--- config.mk ---
export PLATFORM = asap7
export DESIGN_NAME = fdiv_ctrl
export DESIGN_NICKNAME = d
export VERILOG_FILES = /design/src/rtl/fdiv_ctrl.sv
export SDC_FILE = /design/constraint.sdc
export NUM_CORES = 1
export LEC_CHECK = 0
export ABC_AREA = 0
export BUFFER_PORTS_ARGS = -buffer_cell BUFx2_ASAP7_75t_R
export CELL_PAD_IN_SITES_DETAIL_PLACEMENT = 0
export CELL_PAD_IN_SITES_GLOBAL_PLACEMENT = 1
export CORE_ASPECT_RATIO = 0.5
export CORE_MARGIN = 1
export CORE_UTILIZATION = 45
export CORNER = WC
export CTS_CLUSTER_SIZE = 24
export DETAILED_ROUTE_END_ITERATION = 16
export PLACE_DENSITY = 0.78
export RECOVER_POWER = 50
export SLEW_MARGIN = 20
export SYNTH_ARGS = -nofsm -noshare
export SYNTH_HDL_FRONTEND = slang
export SYNTH_SLANG_ARGS = --single-unit
--- constraint.sdc ---
# times in ps, capacitances in fF
create_clock -name clk_in -period 710 [get_ports clk_in]
set_input_delay 35.5 -clock clk_in [delete_from_list [all_inputs] [get_ports clk_in]]
set_output_delay 35.5 -clock clk_in [all_outputs]
set_load 0.5 [all_outputs]
--- src/rtl/fdiv_ctrl.sv ---
// Programmable timebase: run/stop/one-shot sequencer with a loadable divisor.
// Produces a one-cycle tick enable, a divided square wave and a tick counter.
module fdiv_ctrl #(
  parameter int unsigned CNT_W   = 27,
  parameter int unsigned DEF_DIV = 100000000,
  parameter int unsigned TCNT_W  = 16
) (
  input  logic              clk_in,
  input  logic              rst_n,
  input  logic              cfg_valid,
  input  logic [CNT_W-1:0]  cfg_div,
  output logic              cfg_ready,
  input  logic              start,
  input  logic              oneshot,
  input  logic              stop,
  output logic              tick,
  output logic              clk_out,
  output logic              busy,
  output logic [TCNT_W-1:0] tick_cnt
);

  typedef enum logic [1:0] {
    IDLE = 2'd0,
    RUN  = 2'd1,
    SHOT = 2'd2
  } state_t;

  localparam logic [CNT_W-1:0] MIN_DIV   = CNT_W'(2);
  localparam logic [CNT_W-1:0] RESET_DIV = CNT_W'(DEF_DIV);

  state_t              state_q, state_d;
  logic [CNT_W-1:0]    cnt_q, cnt_d;
  logic [CNT_W-1:0]    div_q, div_d;
  logic                tick_q, tick_d;
  logic                clk_out_q, clk_out_d;
  logic [TCNT_W-1:0]   tick_cnt_q, tick_cnt_d;
  logic [CNT_W-1:0]    half_div;
  logic                last_cycle;

  assign half_div   = div_q >> 1;
  assign last_cycle = (cnt_q == div_q - CNT_W'(1));

  assign cfg_ready = (state_q == IDLE);
  assign busy      = (state_q != IDLE);
  assign tick      = tick_q;
  assign clk_out   = clk_out_q;
  assign tick_cnt  = tick_cnt_q;

  // State and datapath registers; reset aborts any run without a trailing tick.
  always_ff @(posedge clk_in or negedge rst_n) begin
    if (!rst_n) begin
      state_q    <= IDLE;
      cnt_q      <= '0;
      div_q      <= RESET_DIV;
      tick_q     <= 1'b0;
      clk_out_q  <= 1'b0;
      tick_cnt_q <= '0;
    end else begin
      state_q    <= state_d;
      cnt_q      <= cnt_d;
      div_q      <= div_d;
      tick_q     <= tick_d;
      clk_out_q  <= clk_out_d;
      tick_cnt_q <= tick_cnt_d;
    end
  end

  // Next-state, counter, divisor load and registered-output logic.
  always_comb begin
    state_d    = state_q;
    cnt_d      = cnt_q;
    div_d      = div_q;
    tick_d     = 1'b0;
    clk_out_d  = clk_out_q;
    tick_cnt_d = tick_cnt_q;

    case (state_q)
      IDLE: begin
        clk_out_d = 1'b0;
        // Divisors below 2 cannot produce a distinct high and low phase.
        if (cfg_valid) begin
          div_d = (cfg_div < MIN_DIV) ? MIN_DIV : cfg_div;
        end
        if (start) begin
          state_d    = RUN;
          cnt_d      = '0;
          tick_cnt_d = '0;
        end else if (oneshot) begin
          state_d = SHOT;
          cnt_d   = '0;
        end
      end

      RUN, SHOT: begin
        if (stop) begin
          state_d   = IDLE;
          cnt_d     = '0;
          clk_out_d = 1'b0;
        end else if (last_cycle) begin
          cnt_d      = '0;
          tick_d     = 1'b1;
          tick_cnt_d = tick_cnt_q + TCNT_W'(1);
          if (state_q == RUN) begin
            clk_out_d = 1'b1;
          end else begin
            state_d = IDLE;
          end
        end else begin
          cnt_d = cnt_q + CNT_W'(1);
          if (cnt_d == half_div) begin
            clk_out_d = 1'b0;
          end
        end
      end

      default: begin
        state_d   = IDLE;
        cnt_d     = '0;
        clk_out_d = 1'b0;
      end
    endcase
  end

endmodule

== After elaboration in Yosys (flattened, before gate mapping) ==
Cells that the tools add are included.

* Add/subtract/negate cells: 3
* Multipliers: 0
* Div/mod/pow operators: 0
* Order comparisons: 1
* Eq/ne operators: 12
* Shifts and indexed selects: 0
* Mux-type cells: 24
* Bitwise gates (word level): 0
* Reduce and logical (&&, ||, !) cells: 8

{| class="wikitable"
|+ Operators with widths
! cell !! count
|-
| 27-bit two-way mux || 5
|-
| 27-bit one-hot mux with 2 select lines || 1
|-
| 16-bit two-way mux || 3
|-
| 16-bit one-hot mux with 2 select lines || 1
|-
| 27-bit by 1-bit adder with 27-bit output (second input constant) || 1
|-
| 27-bit by 26-bit equality test with 1-bit output || 1
|-
| 27-bit equality test || 1
|-
| 27-bit by 2-bit < comparator with 1-bit output (second input constant) || 1
|-
| 27-bit by 1-bit subtractor with 27-bit output (second input constant) || 1
|-
| 16-bit by 1-bit adder with 16-bit output (second input constant) || 1
|-
| 2-bit two-way mux || 5
|-
| 1-bit two-way mux || 8
|-
| 4-bit inequality test (second input constant) || 2
|-
| 3-bit inequality test (second input constant) || 2
|-
| 2-bit inequality test (second input constant) || 2
|-
| 2-bit one-hot mux with 2 select lines || 1
|-
| 2-bit AND reduction || 2
|-
| 4-bit AND reduction || 1
|-
| 2-bit nonzero test || 2
|-
| 3-bit by 1-bit inequality test with 1-bit output (second input constant) || 1
|-
| 3-bit AND reduction || 1
|-
| 2-bit by 1-bit equality test with 1-bit output (second input constant) || 1
|-
| 2-bit equality test (second input constant) || 1
|-
| 2-bit logical NOT || 1
|-
| 2 further kinds || 2
|}

* Flip-flop bits (word level): 74
* Bits in latches: 0
* RAM bits: 0
* Bits in read-only memories: 0
* Input port bits: 33
* Output and inout port bits: 20
* Word-level logic and storage cells: 54
* Memories kept: 0

== Longest topological paths before layout ==
Gate-level depths: netlist of the first run.

* Word-level depth: 6
* Gate-level depth with buffers: 13
* Gate-level depth less buffers: 8

== Worst setup path before layout of the first run ==
Ideal clock, no wire load.

* Path type: reg-to-reg
* From: register div_q[7]
* To: register tick_cnt_q[13] (netlist: tick_cnt[13])
* Setup time: 34.1 ps
* Arrival time: 659.4 ps
* Data required time: 675.9 ps
* Setup slack: 16.5 ps
* Cell stages (with the launch flop): 13
* Buffers on the path: 4
* Clock period less this slack: 693.5 ps
* Cell sequence: DFFASRHQNx1 BUFx4f AND4x1 AND4x1 BUFx6f AND4x2 XNOR2x2 OR4x1 OR4x1 BUFx6f BUFx4f OAI21x1 OA21x2

* Cells in the longest elaborated chain, start to end: 4

{| class="wikitable"
|+ RTL lines
! what !! line !! source
|-
| start, declared || 33 || <nowiki>logic [CNT_W-1:0] div_q, div_d;</nowiki>
|-
| start signal, assigned || 61 || <nowiki>div_q <= div_d;</nowiki>
|-
| 27-bit by 1-bit subtractor with 27-bit output || 41 || <nowiki>assign last_cycle = (cnt_q == div_q - CNT_W'(1));</nowiki>
|-
| 27-bit equality test || 41 ||
|-
| 2-bit inequality test (no source line) || -- ||
|-
| 4-bit AND reduction (no source line) || -- ||
|-
| end signal, assigned || 64 || <nowiki>tick_cnt_q <= tick_cnt_d;</nowiki>
|-
| end, declared || 36 || <nowiki>logic [TCNT_W-1:0] tick_cnt_q, tick_cnt_d;</nowiki>
|}

Every way passes these cells.
A chain may end at the register's enable or synchronous reset.

== Final worst setup path of the first run ==
* From: register div_q[12]
* To: register tick_cnt_q[12] (netlist: tick_cnt[12])

Same word-level chain as after synthesis.

==> flow_summary.toml, run 1 <==
[cells_and_area]
area_delta_synth_final_pct = 17.5
layout_common_cells = "BUFx2, DFFASRHQNx1, TIEHIx1"
layout_commonest_cell = "BUFx2"
final_area_sq_um = 100
finalNetCount = 852
finalNonFillerCells = 894
drive_above_1_share = 0.382
insertedDiodeCount = 0

[worst_setup_path]
crit_type = "register to register"
crit_path_end = "tick_cnt[12]"
ff2ff_setup_slack_ps = 27
crit_chain = "AND4x1 -> AND4x1 -> BUFx2 -> AOI21x1 -> OR4x1 -> OR4x1 -> OR4x1 -> BUFx6f -> NAND2x2 -> AO32x1"
worst_path_dominant_cell_family = "simple AND/OR/NAND/NOR gates"
crit_fanout = 19
slowest_delay_ps = 117
crit_top_cell = "OR4x1"
r2r_start = "div_q[12]"
slowest_stage = "DFFASRHQNx1"
r2r_cells = 10
cp.required_ps = 777
end_kind = "register"
cp-start-kind = "register"
worstSetupStartpoint = "div_q[12]"
cp_num_buf_inv = 2
r2r-end = "tick_cnt[12]"
cp.arrival_ps = 750
worst-path-stages = 10

[place]
place_hpwl_um = 1460
placed_cells = 823
dpl-instance-area_sq_um = 94.4
place_ws_ps = 37.2
place.gp.congestion = 0.594
portBuffers = 52

[sta]
fmax_mhz = 1470
hold_viol = 0
tns_ps = 0
rsz0062_at_grt = "no"
tightest_slew_ps = 323
skew_ps = 8.30
post-route-period-util = 0.961
timing.final.ws_setup_ps = 27.5
slew_headroom = -0.00839
min_period_ps = 683
slew_viol_final = 17
setup_viol = 0

[power]
powerDensity_nw_per_um2 = 5220
peakVddDrop_uv = 2160
p_total_mw = 0.524
p_leak_nw = 1030

[floorplan]
num_io_pins = 53
coreArea_sq_um = 184
die-height_um = 11.7
initial_core_util = 0.465
die-width_um = 21.5
dieArea_sq_um = 252
core.rowCount = 35

[global_routing]
grt_usage = 0.0938
grt_pass1_vias = 5827
grt_pass1_wl_um = 3000
use_m2 = 0.261
busiest_layer = "M2"
grt-ovfl-total = 0
grt_max_degree = 44
use_m4 = 0.0261
use_m3 = 0.160

[synthesis]
synth_comb_area_leader = "simple AND/OR/NAND/NOR gates"
synth-seq-cells = 74
syn_area_sq_um = 85.4
avgSynthCellArea_sq_um = 0.138
synth-main-ff-cell = "DFFASRHQNx1"
synthCells = 621
synth-compound-area-share = 0.195
synthArstFlopShare = 1.00
synth-simple-area-share = 0.254
ys.warnings.count = 1
synth-xor-area-share = 0.149
synth_fa_ha_area_frac = 0
ys_seq_area_frac = 0.328
yosysUniqueCellTypes = 38

[routing]
vias_per_cell = 7.50
totalWireLength_um = 1910
drt_iter0_drc = 175
post_drt_wl_per_cell_um = 2.14
drc_errors = 0
ant_nets = 0
drt_first_pass_iters = 4
num_vias = 6708

[cts]
clkTransAtPathRegs_ps = 36
clkSinkCount = 74
clkLatencyLatePin_ps = 97
numCtsBuffers = 9
cts_max_level = 3
ctsRootBufferMaster = "BUFx4"
cts_buffer_depth = 2
cts_tree = "done"

[min_path]
hold-path-cell-count = 4
hp-class = "input port to register"

[job]
max_cap_viol_count = 0

[status]
violations = "max-slew violations"
outcome = "finished with violations"
==> routing by layer <==
layer	vias to the layer above	wire length (um)
M1	2524	-
M2	3745	865
M3	413	804
M4	26	221
M5	0	22
M6	0	0
M7	-	0
==> synthesized netlist by cell type (all sizes together) (4+ instances only) <==
library cell | number | area share
OR4 | 29 | 0.035
AOI21 | 14 | 0.019
NAND2 | 29 | 0.030
DFFASRHQN | 74 | 0.33
OR3 | 30 | 0.031
OR5 | 15 | 0.020
OA33 | 7 | 0.012
OAI21 | 12 | 0.016
XOR2 | 19 | 0.036
AND5 | 7 | 0.0096
AND2 | 18 | 0.018
AO22 | 4 | 0.0061
NOR2 | 43 | 0.044
BUF | 49 | 0.051
XNOR2 | 60 | 0.11
AND3 | 29 | 0.030
OR2 | 9 | 0.0092
AO21 | 51 | 0.052
AND4 | 17 | 0.020
OAI22 | 25 | 0.043
INV | 45 | 0.023
OA21 | 19 | 0.023
==> worst min-delay path: stages <==
cell and delay [ps]:
BUFx2 21, INVx1 19, OA21x2 39, OA21x2 23
==> power by group <==
group	switching, mW	total (mW)	internal (mW)	leakage, nW
combinational	0.153	0.319	0.166	849
clock	0.0352	0.0720	0.0367	34.1
sequential	0.0274	0.133	0.105	149
==> through the flow <==
step                hold slack [ps]   util
floorplan                     -7.34      -
global placement               68.5  0.514
detailed placement             69.5  0.514
CTS                            10.1  0.547
global route                   10.9  0.546
finish                         15.8  0.546
==> registers in the layout, summed over array words and instances, names as in the netlist <==
signal and cells:
tick_cnt 16, div_q 27, cnt_q 27, state_q 2
tick 1, clk_out 1
==> layout make-up <==
type,instances,area (sq um)
multi-input cells,452,51.0
clock buffers,14,1.75
well taps,70,2.04
fillers,1002,83.3
tie cells,74,3.24
flip-flops and latches,74,28.1
repair buffers,163,12.2
clock inverters,2,0.190
inverters,45,1.97
==> worst min path at each step <==
stage / start / slack (ps) / end
3_5_place_dp: rst_n / 70 / div_q[4]
3_3_place_gp: rst_n / 68 / div_q[4]
2_1_floorplan: rst_n / -7 / div_q[13]
5_1_grt: stop / 11 / state_q[0]
6_report: stop / 16 / state_q[0]
4_1_cts: rst_n / 10 / div_q[8]
==> repair_timing <==
action / CTS / global route
gates resized for setup: 0 / 0
setup buffers: 0 / 0
hold buffers: 55 / 0
hold endpoints to repair: 65 / 0
==> cells by family (layout without fill, tap and decap cells) <==
group | count (synthesis) | after routing
buffers and inverters | 94 | 224
flip-flops | 74 | 74
AND/OR/NAND/NOR | 229 | 229
XOR/XNOR | 79 | 79
AO/OA/AOI/OAI | 144 | 144
other | 1 | 74
(Power assumes the default switching activity.)
==> inputs of run 2 (changes only) <==
Settings changed: CORE_UTILIZATION 45 to 49, PLACE_DENSITY 0.78 to 0.8.
Clock period 710 ps to 635 ps, I/O delays scaled along.
==> flow_summary.toml, run 2 (synthesis results as in run 1) <==
[worst_setup_path]
crit_chain = "AND4x2 -> AND4x1 -> AND4x1 -> XNOR2x2 -> OR5x1 -> OR4x1 -> BUFx6f -> BUFx3 -> OAI21x1 -> OA21x2"
crit_type = "register to register"
cp.required_ps = 701
end_kind = "register"
cp_num_buf_inv = 2
cp.arrival_ps = 722
slowest_delay_ps = 104
worst_path_dominant_cell_family = "simple AND/OR/NAND/NOR gates"
crit_top_cell = "AND4x1"
cp-start-kind = "register"
crit_fanout = 15
slowest_stage = "DFFASRHQNx1"

[cells_and_area]
final_area_sq_um = 104
postLayoutCoreUtil = 0.610
finalNetCount = 904
layout_commonest_cell = "BUFx2"
multiInputGateArea_sq_um = 51.2
seq_area_sq_um = 28.1
area_delta_synth_final_pct = 22.2
finalNonFillerCells = 944
insertedDiodeCount = 0
layout_common_cells = "BUFx2, DFFASRHQNx1, TIEHIx1"
drive_above_1_share = 0.425
fillCellCount = 978

[sta]
tightest_slew_ps = 322
rsz0062_at_grt = "yes"
hold_viol = 0
slew_viol_final = 48
timing.final.ws_setup_ps = -21.5
fmax_mhz = 1520
skew_ps = 8.24
slew_headroom = -0.00545
tns_ps = -219
min_period_ps = 656
post-route-period-util = 1.03
holdWs_ps = 12.7
setup_viol = 18

[floorplan]
dieArea_sq_um = 234
coreArea_sq_um = 171
die-width_um = 20.7
num_io_pins = 53
core.rowCount = 34
die-height_um = 11.3
initial_core_util = 0.499

[routing]
drt_first_pass_iters = 4
totalWireLength_um = 1940
ant_nets = 0
m2_length_um = 864
post_drt_wl_per_cell_um = 2.05
drc_errors = 0
vias_per_cell = 7.30
num_vias = 6889
m3_length_um = 796
drt_iter0_drc = 199
wl_m4_um = 261

[place]
place_ws_ps = -22.8
place.gp.congestion = 0.614
placed_cells = 861
portBuffers = 52
place_hpwl_um = 1500
dpl-instance-area_sq_um = 97.5

[cts]
cts_max_level = 3
ctsRootBufferMaster = "BUFx4"
clkTransAtPathRegs_ps = 38
clkLatencyLatePin_ps = 95
clkSinkCount = 74
cts_tree = "done"
numCtsBuffers = 9
cts_buffer_depth = 2

[power]
peakVddDrop_uv = 1880
p_total_mw = 0.594
p_leak_nw = 1120
powerDensity_nw_per_um2 = 5690

[global_routing]
grt_pass1_vias = 5979
grt_pass1_wl_um = 3030
grt_usage = 0.102
grt-ovfl-total = 0
grt_max_degree = 48

[status]
violations = "max-slew violations, negative setup slack"
outcome = "finished with violations"

[min_path]
hp-class = "input port to register"

[job]
max_cap_viol_count = 0
[run 2: cell count changes in the layout (fill, tap and decap cells not counted), moves of 2 or more]
cell,before,now
BUFx2,159,199
BUFx3,1,9
AND4x1,16,13
BUFx6f,3,7
INVx3,0,3
BUFx8,2,0
AND4x2,1,4
[run 2: worst paths after layout]
check	slack (ps)	cells past startpoint	from	endpoint
worst max-delay path	-21	10	div_q[1]	tick_cnt[11]
worst max register to register	-21	10	div_q[1]	tick_cnt[11]
worst min register to register	94	1	tick_cnt[5]	tick_cnt[5]
max in group asynchronous	411	5	rst_n	cnt_q[4]
min in group asynchronous	19	4	rst_n	div_q[22]
worst min-delay path	13	4	stop	clk_out
[run 2: per-layer routing]
layer,track usage,share of wire
M2,0.280,0.45
M3,0.174,0.41
M7,0,0
M6,0,0
M4,0.0347,0.13
M5,0.0128,0.0093
[run 2: repair_timing]
action                     CTS  global route
cloned                       0             1
hold endpoints to repair    60             0
setup endpoints to repair   31            41
pin swaps                    8            11
resized for setup            7             6
hold buffers                55             0
setup buffers                4             7
[run 2: final cells by class]
| type | instances | area share |
|---|---|---|
| Clock buffer | 12 | 0.0122 |
| Clock inverter | 4 | 0.00293 |
| Inverter | 45 | 0.0189 |
| Multi-Input combinational cell | 453 | 0.491 |
| Sequential cell | 74 | 0.269 |
| Tap cell | 68 | 0.0190 |
| Tie cell | 74 | 0.0310 |
| Timing Repair Buffer | 214 | 0.156 |
[run 2: worst reg2reg max path, delay by kind of cell (launching register included)]
kind            cells  stage delay [ps]
buf+inv             2               84
flops               1              104
xor+xnor            1               57
simple gates        5              333
compound gates      2               51
[run 2: power breakdown]
group | leakage [nW] | internal [mW] | switching (mW)
Combinational | 948 | 0.199 | 0.177
Clock | 25.6 | 0.0297 | 0.0402
Sequential | 149 | 0.117 | 0.0289
Total | 1120 | 0.346 | 0.246
==> inputs of run 3 (changes only) <==
Settings changed: CORE_ASPECT_RATIO 0.5 to 0.9.
==> flow_summary.toml, run 3 (synthesis results as in run 1) <==
[cts]
cts_buffer_depth = 2
clkTransAtPathRegs_ps = 40
cts_tree = "done"
ctsRootBufferMaster = "BUFx4"
cts_max_level = 3
clkLatencyLatePin_ps = 97
numCtsBuffers = 9
clkSinkCount = 74

[sta]
tns_ps = -121
tightest_slew_ps = 312
rsz0062_at_grt = "yes"
fmax_mhz = 1540
min_period_ps = 649
hold_viol = 0
slew_headroom = 0.0242
skew_ps = 7.97
timing.final.ws_setup_ps = -13.7
post-route-period-util = 1.02
setup_viol = 16
slew_viol_final = 0

[worst_setup_path]
cp-start-kind = "register"
cp.required_ps = 702
end_kind = "register"
cp.arrival_ps = 716
slowest_stage = "DFFASRHQNx1"
crit_fanout = 7
slowest_delay_ps = 103
crit_chain = "AND4x2 -> BUFx6f -> AND4x1 -> XNOR2x2 -> OR3x1 -> OR4x1 -> OR4x1 -> BUFx6f -> OR4x1 -> OAI21x1"
crit_type = "register to register"
crit_top_cell = "OR4x1"

[cells_and_area]
finalNonFillerCells = 982
postLayoutCoreUtil = 0.621
insertedDiodeCount = 0
drive_above_1_share = 0.435
multiInputGateArea_sq_um = 51.3
seq_area_sq_um = 28.1
fillCellCount = 941
area_delta_synth_final_pct = 25.3
layout_common_cells = "BUFx2, DFFASRHQNx1, TIEHIx1"
final_area_sq_um = 107
finalNetCount = 918
layout_commonest_cell = "BUFx2"

[place]
dpl-instance-area_sq_um = 99.0
place.gp.congestion = 0.572
portBuffers = 52
place_hpwl_um = 1450
placed_cells = 896

[power]
p_sw_mw = 0.249
p_sw_frac = 0.414
p_seq_frac = 0.243
intPower_mw = 0.352
p_total_mw = 0.602
peakVddDrop_uv = 2100
p_comb_frac = 0.636
p_leak_nw = 1170
powerDensity_nw_per_um2 = 5630
clkPwrFrac = 0.122

[floorplan]
initial_core_util = 0.495
core.rowCount = 46
coreArea_sq_um = 172
dieArea_sq_um = 231
die-width_um = 15.9
num_io_pins = 53
die-height_um = 14.5

[routing]
m3_length_um = 937
drt_iter0_drc = 152
drt_first_pass_iters = 4
totalWireLength_um = 1900
m2_length_um = 753
ant_nets = 0
vias_per_cell = 7.04
post_drt_wl_per_cell_um = 1.93
num_vias = 6909
wl_m4_um = 185
highest_layer = "M5"
drc_errors = 0

[job]
max_cap_viol_count = 0

[global_routing]
grt_pass1_wl_um = 3040
grt_max_degree = 47
grt_usage = 0.102
grt-ovfl-total = 0
grt_pass1_vias = 6253

[status]
outcome = "finished with violations"
violations = "negative setup slack"

[min_path]
hp-class = "input port to register"
run 3: worst paths after layout:
| path | from | to | slack (ps) | depth (start not counted) |
|---|---|---|---|---|
| setup / recovery | div_q[3] | tick_cnt[5] | -14 | 10 |
| hold / removal | stop | state_q[0] | 11 | 4 |
| setup reg to reg | div_q[3] | tick_cnt[5] | -14 | 10 |
| hold reg to reg | tick_cnt[5] | tick_cnt[5] | 92 | 1 |
| max in group asynchronous | rst_n | div_q[8] | 481 | 4 |
| min in group asynchronous | rst_n | cnt_q[25] | 43 | 4 |
run 3: timing repair:
action	in CTS	in global routing
resized for setup	9	12
hold endpoints to repair	63	0
hold buffers	54	0
setup buffers	11	4
setup endpoints to repair	43	22
cloned	1	0
pin swaps	12	15
run 3: stage by stage:
step | hold slack [ps] | setup WS (ps)
floorplan | -11.1 | -46.0
global placement | 62.5 | -22.8
detailed placement | 62.3 | -35.0
CTS | 8.15 | -13.1
global route | 5.71 | -23.9
finish | 10.5 | -13.7
run 3: worst max-delay path: cells and delay by family, from the launching register on:
kind / cells / cell delay (ps)
and+or+nand+nor: 6 / 367
DFF: 1 / 103
buffers and inverters: 2 / 79
xor gates and xnor gates: 1 / 55
AOI/OAI and AO/OA: 1 / 15
run 3: per-layer routing:
metal / global-route usage / up-vias
M7: 0 / -
M6: 0 / 0
M5: 0.0172 / 0
M4: 0.0267 / 25
M3: 0.202 / 401
M2: 0.250 / 3829
M1: - / 2654
run 3: power groups by stage:
stage          combinational, mW  sequential [mW]  clock, mW
2_1_floorplan              0.306            0.150          0
3_3_place_gp               0.363            0.148          0
3_5_place_dp               0.366            0.149          0
4_1_cts                    0.378            0.146     0.0741
5_1_grt                    0.400            0.149     0.0774
6_report                   0.383            0.146     0.0734
run 3: final cells by class:
type / count / share of cell area
sequential: 74 / 0.262
inverter: 45 / 0.0184
tie: 74 / 0.0303
clock buffer: 10 / 0.0105
multi-input combinational: 452 / 0.480
tap: 92 / 0.0251
clock inverter: 6 / 0.00750
timing repair buffer: 229 / 0.166
